### src/rtl/booth_pkg.sv
// Shared types and constants for the 32-bit Booth multiplier control path.
package booth_pkg;

   typedef enum logic [2:0] {
      S_IDLE   = 3'd0,
      S_LOAD_M = 3'd1,
      S_LOAD_Q = 3'd2,
      S_DECIDE = 3'd3,
      S_ADD    = 3'd4,
      S_SUB    = 3'd5,
      S_SHIFT  = 3'd6,
      S_DONE   = 3'd7
   } booth_state_t;

   localparam int         BOOTH_WIDTH    = 32;
   localparam logic [5:0] BOOTH_CNT_INIT = 6'd32;

endpackage

### src/rtl/booth_ctrl_decode.sv
// Pure Moore decoder: FSM state to datapath/counter strobes.
module booth_ctrl_decode
   import booth_pkg::*;
(
   input  logic [2:0] i_state,
   output logic       o_ld_m,
   output logic       o_ld_q,
   output logic       o_clr_a,
   output logic       o_clr_ff,
   output logic       o_ld_a,
   output logic       o_addsub,
   output logic       o_sft,
   output logic       o_ld_cnt,
   output logic       o_dec_cnt,
   output logic       o_done
);

   booth_state_t w_state;
   assign w_state = booth_state_t'(i_state);

   always_comb begin
      o_ld_m    = 1'b0;
      o_ld_q    = 1'b0;
      o_clr_a   = 1'b0;
      o_clr_ff  = 1'b0;
      o_ld_a    = 1'b0;
      o_addsub  = 1'b0;
      o_sft     = 1'b0;
      o_ld_cnt  = 1'b0;
      o_dec_cnt = 1'b0;
      o_done    = 1'b0;
      case (w_state)
         S_LOAD_M: begin
            o_ld_m   = 1'b1;
            o_clr_a  = 1'b1;
            o_clr_ff = 1'b1;
            o_ld_cnt = 1'b1;
         end
         S_LOAD_Q: o_ld_q = 1'b1;
         S_ADD: begin
            o_ld_a   = 1'b1;
            o_addsub = 1'b1;
         end
         S_SUB:    o_ld_a = 1'b1;
         S_SHIFT: begin
            o_sft     = 1'b1;
            o_dec_cnt = 1'b1;
         end
         S_DONE:   o_done = 1'b1;
         default: ;
      endcase
   end

endmodule

### src/rtl/booth_controller.sv
// Booth multiplier control FSM; strobes are decoded from the state register only.
// Optional abort input enabled by defining BOOTH_CTRL_ABORT_EN.
module booth_controller
   import booth_pkg::*;
(
   input  logic clk,
   input  logic rst,
   input  logic start,
`ifdef BOOTH_CTRL_ABORT_EN
   input  logic abort,
`endif
   input  logic q0,
   input  logic qm1,
   input  logic eqz,
   output logic ld_m,
   output logic ld_q,
   output logic clr_a,
   output logic clr_ff,
   output logic ld_a,
   output logic addsub,
   output logic sft,
   output logic ld_cnt,
   output logic dec_cnt,
   output logic done
);

   booth_state_t r_state;

   always_ff @(posedge clk) begin
      if (rst) begin
         r_state <= S_IDLE;
`ifdef BOOTH_CTRL_ABORT_EN
      end else if (abort && r_state != S_IDLE) begin
         r_state <= S_IDLE;
`endif
      end else begin
         case (r_state)
            S_IDLE:   if (start) r_state <= S_LOAD_M;
            S_LOAD_M: r_state <= S_LOAD_Q;
            S_LOAD_Q: r_state <= S_DECIDE;
            // eqz is only meaningful here, after the SHIFT decrement has landed
            S_DECIDE: begin
               if (eqz)               r_state <= S_DONE;
               else if (!q0 && qm1)   r_state <= S_ADD;
               else if (q0 && !qm1)   r_state <= S_SUB;
               else                   r_state <= S_SHIFT;
            end
            S_ADD:    r_state <= S_SHIFT;
            S_SUB:    r_state <= S_SHIFT;
            S_SHIFT:  r_state <= S_DECIDE;
            S_DONE:   if (!start) r_state <= S_IDLE;
            default:  r_state <= S_IDLE;
         endcase
      end
   end

   booth_ctrl_decode u_decode (
      .i_state   (r_state),
      .o_ld_m    (ld_m),
      .o_ld_q    (ld_q),
      .o_clr_a   (clr_a),
      .o_clr_ff  (clr_ff),
      .o_ld_a    (ld_a),
      .o_addsub  (addsub),
      .o_sft     (sft),
      .o_ld_cnt  (ld_cnt),
      .o_dec_cnt (dec_cnt),
      .o_done    (done)
   );

endmodule

### config.mk
export PLATFORM = ihp-sg13g2
export DESIGN_NAME = booth_controller
export DESIGN_NICKNAME = d
export VERILOG_FILES = /design/src/rtl/booth_pkg.sv /design/src/rtl/booth_ctrl_decode.sv /design/src/rtl/booth_controller.sv
export SDC_FILE = /design/constraint.sdc
export NUM_CORES = 1
export LEC_CHECK = 0
export ABC_AREA = 1
export BUFFER_PORTS_ARGS = -buffer_cell sg13g2_buf_4
export CORE_AREA = 18 18 81 84
export CTS_CLUSTER_SIZE = 5
export DETAILED_ROUTE_END_ITERATION = 7
export DIE_AREA = 0 0 99 102
export PLACE_DENSITY = 0.36
export SLEW_MARGIN = 15
export SYNTH_ARGS = -nofsm -noshare
export SYNTH_HDL_FRONTEND = slang
export SYNTH_SLANG_ARGS = --single-unit
### constraint.sdc
create_clock -name clk -period 0.8 [get_ports clk]
set_clock_uncertainty 0.15 [all_clocks]
set_input_delay 0.2 -clock clk [delete_from_list [all_inputs] [get_ports clk]]
set_output_delay 0.2 -clock clk [all_outputs]
set_load 0.005 [all_outputs]
## Word level (Yosys, flattened, before mapping)

Index checks and enable logic that the tools add are counted.

- Mux-type cells: 12
- Reductions and logical operators: 8
- Eq/ne operators: 9

Operators by type and width:

| operator | count |
|---|---|
| 3-bit one-hot mux with 6 select lines | 1 |
| 3-bit == test, second input constant | 4 |
| 3-bit by 2-bit == test with 1-bit output, second input constant | 2 |
| 1-bit two-way mux | 6 |
| 2-bit two-way mux | 3 |
| 3-bit two-way mux | 2 |
| 2-bit != test, second input constant | 2 |
| 2-bit OR reduction | 2 |
| 3-bit by 1-bit == test with 1-bit output, second input constant | 1 |
| 3-bit logical NOT | 1 |
| 1-bit logical AND | 2 |
| 1-bit logical NOT | 2 |
| 2-bit AND reduction | 1 |

- Word-level logic and storage cells: 30
- Output and inout port bits: 10
- Register bits: 3

## Depth between registers and ports, before layout

Gate-level depths: netlist (run 1).

- Word-level depth: 6
- Mapped depth: 7
- Mapped depth without buffers: 7

## Hierarchy

From an unflattened synthesis (run 1), not the netlist that was laid out.

- Cell total of the unflattened synthesis: 39
- Area, all modules: 482.6 um^2

Modules (own cells, without submodules):

| module | area an instance (um^2) | instances | seq. area each (um^2) | cells each |
|---|---|---|---|---|
| booth_controller | 344.7 | 1 | 147.0 | 25 |
| booth_ctrl_decode | 137.9 | 1 | 0.0 | 14 |

## Least setup slack after synthesis (run 1)

No wires, ideal clock.

- Kind: register -> output
- Start: register r_state[0]
- End: output port clr_ff
- Slack: -87 ps
- Data arrival time: 537 ps
- Path buffers: 1
- Required time: 450 ps
- Stages on the path, launching flop included: 4
- Path through: dfrbpq_1 > inv_1 > nor3_1 > buf_1

- Longest elaborated chain between the ends: 2

Ends and longest elaborated chain:

| item | RTL line | text |
|---|---|---|
| start, declared | booth_controller.sv:27 | `booth_state_t r_state;` |
| start signal, assigned | booth_controller.sv:31 | `r_state <= S_IDLE;` |
| start signal, assigned | booth_controller.sv:38 | `S_IDLE: if (start) r_state <= S_LOAD_M;` |
| start signal, assigned | booth_controller.sv:39 | `S_LOAD_M: r_state <= S_LOAD_Q;` |
| 3-bit by 1-bit == test with 1-bit output | -- |  |
| 1-bit two-way mux | -- |  |
| end, declared | booth_controller.sv:18 | `output logic clr_ff,` |

No other way between the ends.

## Worst setup path in the final report (run 1)

- Start: register r_state[1]
- End: output port done

- Longest elaborated chain between the ends: 2

Ends and longest elaborated chain:

| item | RTL line | text |
|---|---|---|
| 3-bit == test | booth_ctrl_decode.sv:32 | `case (w_state)` |
| 1-bit two-way mux | booth_ctrl_decode.sv:32 |  |
| end, declared | booth_controller.sv:24 | `output logic done` |

No other way between the ends.

==> results of run 1 <==
==> where the power goes <==
part	internal, mW	total, mW	switching (mW)
sequential	0.236	0.253	0.0173
combinational	0.139	0.237	0.0976
clock	0.0768	0.124	0.0472
total	0.451	0.614	0.162
==> kinds of logic after synthesis <==
logic type                after synthesis  synth area share
other                                   1            0.0163
and+or+nand+nor                        22             0.423
DFF                                     3             0.329
buffers and inverters                  10             0.138
AOI/OAI and AO/OA                       3            0.0610
xor gates and xnor gates                1            0.0325
==> through the flow <==
stage / area [um2] / cells / setup slack, ns
floorplan: 481 / 42 / 0.00291
global placement: 720 / 59 / -0.0877
detailed placement: 720 / 59 / -0.0844
CTS: 846 / 69 / -0.231
global route: 900 / 74 / -0.272
finish: 900 / 74 / -0.213
==> final cells by class <==
| type | instances | area, um2 | area share |
|---|---|---|---|
| clock buffer | 3 | 27.2 | 0.0302 |
| clock inverter | 1 | 5.44 | 0.00605 |
| inverter | 6 | 39.9 | 0.0444 |
| multi-input combinational | 26 | 278 | 0.308 |
| sequential | 3 | 152 | 0.169 |
| tie | 3 | 21.8 | 0.0242 |
| timing repair buffer | 32 | 376 | 0.417 |
==> per-layer routing <==
layer | routed length (um) | vias up | GRT usage
Metal1 | - | 183 | -
Metal2 | 735 | 120 | 0.0508
Metal3 | 529 | 0 | 0.0279
Metal4 | 0 | 0 | 0
Metal5 | 0 | - | 0
==> critical path, stage by stage, from the launching register on <==
cell and delay (ns):
dfrbpq_2 0.21, buf_2 0.09, nand2_2 0.05, nor2b_2 0.07, buf_4 0.10
==> what timing repair did <==
action / 4_1_cts / 5_1_grt
setup buffers: 6 / 5
pin swaps: 4 / 1
setup endpoints to repair: 13 / 13
gates resized for setup: 13 / 4
==> synthesized netlist by cell type <==
| master | instances | area share |
|---|---|---|
| xor2_1 | 1 | 0.033 |
| nand2_1 | 6 | 0.098 |
| nor2_1 | 5 | 0.081 |
| nor2_2 | 1 | 0.024 |
| tiehi | 1 | 0.016 |
| dfrbpq_1 | 3 | 0.33 |
| nor2b_2 | 1 | 0.028 |
| inv_1 | 6 | 0.073 |
| a21oi_1 | 3 | 0.061 |
| nand2_2 | 2 | 0.049 |
| buf_1 | 4 | 0.065 |
| nand2b_1 | 1 | 0.020 |
| nor3_1 | 4 | 0.081 |
| nor2b_1 | 2 | 0.041 |
==> worst paths after layout <==
check                           slack, ns                      end  cells after the start
worst min register to register       0.36  r_state[0]$_SDFFE_PP0P_                      3
worst max register to register      -0.20  r_state[0]$_SDFFE_PP0P_                      7
worst min-delay path                 0.05  r_state[2]$_SDFFE_PP0P_                      2
worst max-delay path                -0.21                     done                      4
==> qor.csv, run 1 <==
metric,value,unit
timing.final.ws_setup,-0.213,ns
dr.pass1.iters,2,
tns,-2.38,ns
hpwl,958,um
max_freq,0.988,GHz
worst_pin_slew,0.154,ns
critPathKind,register to output port,
maxCapViolations,0,
min_path_type,input port to register,
numPortBuffers,15,
rsz0062_at_grt,yes,
status,finished with violations,
initial_core_util,0.111,
worstPathMaxFanout,4,
syn-cell-area,446,um2
top_regs,r_state: 3 flops,
end_kind,output port,
ys_warn_count,1,
finalPower,614,uW
mostFrequentLayoutCell,buf_4,
final_nets,81,
maxSlewViolCount,0,
ant_nets,0,
whs,0.0473,ns
clkTransAtPathRegs,0.03,ns
drive_gt1_frac,0.595,
clock_latency,0.13,ns
synth_cells,40,
ys_ff_latch,3,
io_pins,16,
drv_fanout,0,
grt_pass1_wl,2.06,mm
drt-initial-drc-count,14,
yosysUniqueCellTypes,14,
place_congestion,0.451,
diodes,0,
top_register,r_state,
hold_start,rst,
fin_crit,1.01,ns
core,4010,um2
failed_checks,setup timing,
critPathLaunchType,register,
vias,303,
period_share,1.27,
crit_arrival,0.66,ns
synth.avg_cell_area,11.2,um2
area_growth,102,%
grt_usage,0.0191,
vias_per_cell,4.09,
die_h,102,um
setup_viol,13,
taps,0,
cts_max_level,1,
first_global_vias,322,
fin_util,0.224,
antenna_found_initial,0,
relSlewSlack,0.939,
largest_register_ffs,3,
cts_tree,built,
grt-ovfl-total,0,
p_leak,199,nW
row_count,17,
drc,0,
hold_buffers,0,
ir_drop,2.61,mV
grt_max_degree,7,
cts.sinks,3,
cts_buffer_depth,2,
cts_inserted_buffers,3,
critical_path_required,0.45,ns
die-width,99,um
finalHoldViolations,0,
drt-total-wl,1.26,mm
final_cell_mix,"buf_4, buf_1, buf_2, nand2_1",
wl_per_cell,17.1,um
worstReg2RegStart,r_state[1]$_SDFFE_PP0P_,
crit_start,r_state[1]$_SDFFE_PP0P_,
power_density,682,nW/um2
die_area,10100,um2
cts_root_buffer,buf_2,
num-fill-cells,296,
synth.yosys.seq_area_share,0.329,
Power figures use the tool's default switching activity.
==> run 2: changes to the inputs <==
--- a/config.mk
+++ b/config.mk
@@ -7,11 +7,13 @@
 export LEC_CHECK = 0
 export ABC_AREA = 1
 export BUFFER_PORTS_ARGS = -buffer_cell sg13g2_buf_4
+export CELL_PAD_IN_SITES_DETAIL_PLACEMENT = 2
+export CELL_PAD_IN_SITES_GLOBAL_PLACEMENT = 2
 export CORE_AREA = 18 18 81 84
 export CTS_CLUSTER_SIZE = 5
 export DETAILED_ROUTE_END_ITERATION = 7
 export DIE_AREA = 0 0 99 102
-export PLACE_DENSITY = 0.36
+export PLACE_DENSITY = 0.53
 export SLEW_MARGIN = 15
 export SYNTH_ARGS = -nofsm -noshare
 export SYNTH_HDL_FRONTEND = slang
==> run 2 against run 1 <==
The flow still finishes with violations (setup timing). First-iteration DRC count up 21%. Die area unchanged. Setup slack worse by 0.029 ns. Critical path type unchanged. Largest cell class unchanged.
==> qor.csv, run 2 (synthesis gave the netlist of run 1 again) <==
metric,value,unit,change
status,finished with violations,,
failed_checks,setup timing,,
end_kind,output port,,
num-fill-cells,312,,+5.4%
cts_root_buffer,buf_2,,
grt_max_degree,7,,unchanged
cts_max_level,1,,unchanged
grt_usage,0.0199,,+0.000834
finalHoldViolations,0,,unchanged
top_regs,r_state: 3 flops,,
row_count,17,,unchanged
core,4010,um2,unchanged
clkTransAtPathRegs,0.03,ns,about the same
p_int,438,uW,-2.9%
hold_buffers,0,,unchanged
area_growth,98.0,%,
whs,0.0479,ns,+0.000591 ns
diodes,0,,unchanged
drt-total-wl,1.44,mm,+14%
multiInputGateArea,278,um2,unchanged
critPathKind,register to output port,,
whs_path_depth,2,,unchanged
cts_tree,built,,
final_cell_mix,"buf_1, buf_4, buf_2, nand2_1",,
die-width,99,um,unchanged
cts_inserted_buffers,3,,unchanged
critical_path_required,0.45,ns,about the same
maxSlewViolCount,0,,unchanged
min_path_type,input port to register,,
antenna_found_initial,0,,unchanged
timing.rr.end,r_state[1]$_SDFFE_PP0P_,,
dr.pass1.iters,2,,unchanged
die_h,102,um,unchanged
switchingPower,165,uW,+1.6%
hpwl,1.09,mm,+14%
final-instance-count-excl-fill,76,,+2.7%
hold_start,rst,,
relSlewSlack,0.921,,-0.0178
taps,0,,unchanged
min_to,r_state[2]$_SDFFE_PP0P_,,
cts_buffer_depth,2,,unchanged
vias,312,,+3.0%
post_dp_cell_area,720,um2,unchanged
netSwitchingFraction,0.273,,+0.00887
drt-initial-drc-count,17,,+3
largest_register_ffs,3,,unchanged
drive_gt1_frac,0.526,,-0.0683
p_leak,197,nW,-1.3%
setup_viol,13,,unchanged
ff2ff_setup_slack,-0.16,ns,+0.04 ns
p_clk_frac,0.209,,+0.007
drv_fanout,0,,unchanged
vias_per_cell,4.11,,+0.26%
clock_latency,0.14,ns,about the same
r2r.worst_path.cells,7,,unchanged
initial_core_util,0.111,,unchanged
seq_power_share,0.426,,+0.014
cts.sinks,3,,unchanged
p_comb_frac,0.365,,-0.020
power_density,683,nW/um2,+0.11%
worstPathMaxFanout,5,,+1
regArea,152,um2,unchanged
mostFrequentLayoutCell,buf_1,,
tns,-2.54,ns,-0.166 ns
worst_pin_slew,0.198,ns,+0.0445 ns
worstReg2RegStart,r_state[2]$_SDFFE_PP0P_,,
rsz0062_at_grt,yes,,
critPathLaunchType,register,,
drc,0,,unchanged
top_register,r_state,,
timing.final.ws_setup,-0.241,ns,-0.0286 ns
wl_per_cell,19.0,um,+11%
dp.cells,60,,+1.7%
fin_crit,1.04,ns,+0.0286 ns
final_nets,83,,+2.5%
numPortBuffers,15,,unchanged
ant_nets,0,,unchanged
stdcell_area,884,um2,-1.8%
grt_pass1_wl,2.09,mm,+1.4%
crit_arrival,0.69,ns,+0.03 ns
first_global_vias,328,,+1.9%
grt-ovfl-total,0,,unchanged
period_share,1.30,,+0.0358
io_pins,16,,unchanged
maxCapViolations,0,,unchanged
place_congestion,0.446,,-1.1%
max_freq,0.960,GHz,-2.7%
die_area,10100,um2,unchanged
ir_drop,6.07,mV,+130%
-- run 2: cell types whose count changed in the layout (fill, tap and decap cells not counted) --
cell,delta
buf_1,+5
buf_2,-2
buf_4,+1
buf_8,-2
inv_1,+1
inv_2,-1
-- run 2: per-layer routing --
metal   GRT usage  vias to the layer above  wire length, um
Metal4          0                        0                0
Metal3     0.0253                        0              561
Metal2     0.0578                      123              882
Metal5          0                        -                0
Metal1          -                      189                -
-- run 2: layout make-up --
type | count | area share
timing repair buffer | 34 | 0.409
multi-input combinational | 26 | 0.314
sequential | 3 | 0.172
inverter | 6 | 0.0431
clock buffer | 3 | 0.0308
tie | 3 | 0.0246
clock inverter | 1 | 0.00616
-- run 2: critical path: stages, from the launching register on --
cell      delay (ns)
dfrbpq_2        0.19
buf_1           0.08
nor3_2          0.15
buf_4           0.14
-- run 2: power groups by stage --
stage,Clock [mW],Sequential (mW),Combinational (mW)
2_1_floorplan,0,0.254,0.0788
3_3_place_gp,0,0.258,0.184
3_5_place_dp,0,0.259,0.184
4_1_cts,0.130,0.258,0.201
5_1_grt,0.138,0.260,0.247
6_report,0.126,0.257,0.220
-- run 2: how the worst max path moves through the flow --
stage                                  startpoint                       to  slack, ns  cells after the start
final                     r_state[2]$_SDFFE_PP0P_                    clr_a      -0.24                      3
after global routing      r_state[2]$_SDFFE_PP0P_                   clr_ff      -0.29                      3
after CTS                 r_state[0]$_SDFFE_PP0P_                   ld_cnt      -0.25                      3
after detailed placement  r_state[1]$_SDFFE_PP0P_  r_state[0]$_SDFFE_PP0P_      -0.09                      5
after global placement    r_state[0]$_SDFFE_PP0P_  r_state[0]$_SDFFE_PP0P_      -0.09                      6
after floorplan           r_state[0]$_SDFFE_PP0P_                   clr_ff      0.003                      3
-- run 2: repair_timing --
item,in CTS,in global routing
pin swaps,3,4
gates resized for setup,7,5
setup buffers,6,6
endpoints found under the setup margin,13,13
-- run 2: stage by stage --
stage | setup WS (ns) | power (mW) | util
2_1_floorplan | 0.00291 | 0.333 | -
3_3_place_gp | -0.0854 | 0.441 | 0.180
3_5_place_dp | -0.0939 | 0.443 | 0.180
4_1_cts | -0.246 | 0.590 | 0.205
5_1_grt | -0.293 | 0.645 | 0.220
6_report | -0.241 | 0.603 | 0.220
==> run 3: changes to the inputs <==
--- a/config.mk
+++ b/config.mk
@@ -5,7 +5,6 @@
 export SDC_FILE = /design/constraint.sdc
 export NUM_CORES = 1
 export LEC_CHECK = 0
-export ABC_AREA = 1
 export BUFFER_PORTS_ARGS = -buffer_cell sg13g2_buf_4
 export CELL_PAD_IN_SITES_DETAIL_PLACEMENT = 2
 export CELL_PAD_IN_SITES_GLOBAL_PLACEMENT = 2
@@ -13,7 +12,7 @@
 export CTS_CLUSTER_SIZE = 5
 export DETAILED_ROUTE_END_ITERATION = 7
 export DIE_AREA = 0 0 99 102
-export PLACE_DENSITY = 0.53
+export PLACE_DENSITY = 0.51
 export SLEW_MARGIN = 15
 export SYNTH_ARGS = -nofsm -noshare
 export SYNTH_HDL_FRONTEND = slang
==> run 3 against run 2 <==
The flow still finishes with violations (setup timing). Area after synthesis down 2.8%. Total power increased by 37%. Fmax grew 4.6%. Via count down 9.9%. Sequential power rose by 16%. Clock power about the same. Utilization decreased by 1.1 points. Cell count is 14% lower. Die area stayed put. Sequential share of layout area increased by 0.93 points. Critical path depth did not move. Register-to-register slack improved by 0.05 ns.
==> qor.csv, run 3 <==
metric,value,unit,change
finalHoldViolations,0,,unchanged
worstPathMaxFanout,6,,+1
vias_per_cell,4.32,,+5.3%
worstReg2RegStart,r_state[1]$_SDFFE_PP0P_,,
cts_max_level,1,,unchanged
cts.sinks,3,,unchanged
row_count,17,,unchanged
yosysUniqueCellTypes,17,,+3
mostFrequentLayoutCell,buf_4,,
taps,0,,unchanged
die-width,99,um,unchanged
setup_viol,13,,unchanged
hold_start,rst,,
cpPeakStageDelay,0.21,ns,+0.02 ns
stdcell_area,838,um2,-5.1%
tns,-1.98,ns,+0.559 ns
die_area,10100,um2,unchanged
period_share,1.24,,-0.0569
min_path_type,input port to register,,
dr.pass1.iters,4,,+2
drc,0,,unchanged
end_kind,output port,,
netlist_top_cells_count,"and2_1, buf_1, nor2b_1",,
cts_inserted_buffers,3,,unchanged
area_growth,93.3,%,
drt-initial-drc-count,15,,-2
maxCapViolations,0,,unchanged
ys_ff_latch,3,,unchanged
grt_max_degree,7,,unchanged
ant_nets,0,,unchanged
timing.final.ws_setup,-0.196,ns,+0.0455 ns
place_congestion,0.439,,-1.6%
max_freq,1.00,GHz,+4.6%
cp_cell_sequence,nor2b_2 > and2_1 > buf_4,,
crit_arrival,0.65,ns,-0.04 ns
first_global_vias,335,,+2.1%
post_dp_cell_area,726,um2,+0.76%
p_leak,199,nW,+1.5%
synth.yosys.seq_area_share,0.339,,+0.00964
top_register,r_state,,
initial_core_util,0.108,,-0.00317
crit_slowest_cell,dfrbpq_2,,
critical_path_required,0.45,ns,about the same
io_pins,16,,unchanged
synth_cells,34,,-15%
relSlewSlack,0.945,,+0.0238
cts_root_buffer,buf_2,,
grt_pass1_wl,2.15,mm,+2.7%
wl_per_cell,21.8,um,+15%
critPathLaunchType,register,,
synthTopCellsByArea,"dfrbpq_1, and2_1, nor2b_1, a221oi_1, buf_1",,
whs,0.0571,ns,+0.00922 ns
final_cell_mix,"buf_4, buf_1, buf_2",,
maxSlewViolCount,0,,unchanged
cts_buffer_depth,2,,unchanged
synth_top_area_frac,0.339,,+0.00964
timing.rr.end,r_state[1]$_SDFFE_PP0P_,,
yosys_most_used_dff,dfrbpq_1,,
rsz0062_at_grt,yes,,
hpwl,1.14,mm,+4.0%
drt-total-wl,1.42,mm,-1.8%
antenna_found_initial,0,,unchanged
top_regs,r_state: 3 flops,,
min_to,r_state[2]$_SDFFE_PP0P_,,
largest_register_ffs,3,,unchanged
fin_crit,0.996,ns,-0.0455 ns
cts_tree,built,,
drive_gt1_frac,0.492,,-0.0340
core,4010,um2,unchanged
synth.avg_cell_area,12.8,um2,+14%
die_h,102,um,unchanged
grt-ovfl-total,0,,unchanged
critPathKind,register to output port,,
vias,281,,-9.9%
failed_checks,setup timing,,
drv_fanout,0,,unchanged
ys_warn_count,1,,unchanged
r2r.worst_path.cells,4,,-3
grt_usage,0.0207,,+0.000730
ff2ff_setup_slack,-0.11,ns,+0.05 ns
syn-cell-area,434,um2,-2.8%
hold_buffers,0,,unchanged
numPortBuffers,15,,unchanged
clock_latency,0.14,ns,about the same
worst_pin_slew,0.138,ns,-0.0598 ns
ir_drop,3.61,mV,-41%
whs_path_depth,2,,unchanged
clkTransAtPathRegs,0.03,ns,about the same
power_density,988,nW/um2,+45%
diodes,0,,unchanged
status,finished with violations,,
synth_top_area_cell,dfrbpq_1,,
final_nets,72,,-13%
## run 3: stage by stage
stage	utilization	cells	power, mW	worst slack (ns)
6_report	0.209	65	0.828	-0.196
5_1_grt	0.209	65	0.890	-0.250
4_1_cts	0.203	65	0.825	-0.207
3_5_place_dp	0.181	56	0.643	-0.104
3_3_place_gp	0.181	56	0.642	-0.130
2_1_floorplan	-	36	0.420	-0.0103
## run 3: layer usage
| metal | track usage | wire length, um |
|---|---|---|
| Metal4 | 0 | 0 |
| Metal5 | 0 | 0 |
| Metal2 | 0.0559 | 824 |
| Metal3 | 0.0294 | 592 |
## run 3: layout make-up
type | count | area (um2)
Clock inverter | 1 | 5.44
Timing Repair Buffer | 29 | 347
Inverter | 3 | 18.1
Clock buffer | 3 | 27.2
Sequential cell | 3 | 152
Multi-Input combinational cell | 23 | 267
Fill cell | 312 | 3170
Tie cell | 3 | 21.8
## run 3: timing repair
action | 4_1_cts | 5_1_grt
pin swaps | 4 | 3
endpoints found under the setup margin | 12 | 13
setup buffers | 6 | 1
resized for setup | 5 | 4
## run 3: how the worst max path moves through the flow
stage | startpoint | to | cells past startpoint
after floorplan | r_state[2]$_SDFFE_PP0P_ | clr_ff | 3
after global placement | r_state[1]$_SDFFE_PP0P_ | r_state[1]$_SDFFE_PP0P_ | 4
after detailed placement | r_state[1]$_SDFFE_PP0P_ | r_state[1]$_SDFFE_PP0P_ | 4
after CTS | r_state[2]$_SDFFE_PP0P_ | addsub | 3
after global routing | r_state[1]$_SDFFE_PP0P_ | ld_m | 3
final | r_state[2]$_SDFFE_PP0P_ | addsub | 3
## run 3: where the power goes
part	internal (mW)	switching, mW
sequential	0.262	0.0347
clock	0.0768	0.0504
combinational	0.252	0.152
## run 3: cell families after synthesis
| logic type | after synthesis | share of synthesized area |
|---|---|---|
| simple gates | 17 | 0.372 |
| buf+inv | 7 | 0.109 |
| compound gates | 5 | 0.130 |
| flops | 3 | 0.339 |
| xor+xnor | 1 | 0.0335 |
| other cells | 1 | 0.0167 |
## run 3: critical path: cells and delay by family, from the launching register on
kind | cells | cell delay [ns]
buffers and inverters | 1 | 0.08
AND/OR/NAND/NOR | 2 | 0.21
flip-flops | 1 | 0.21
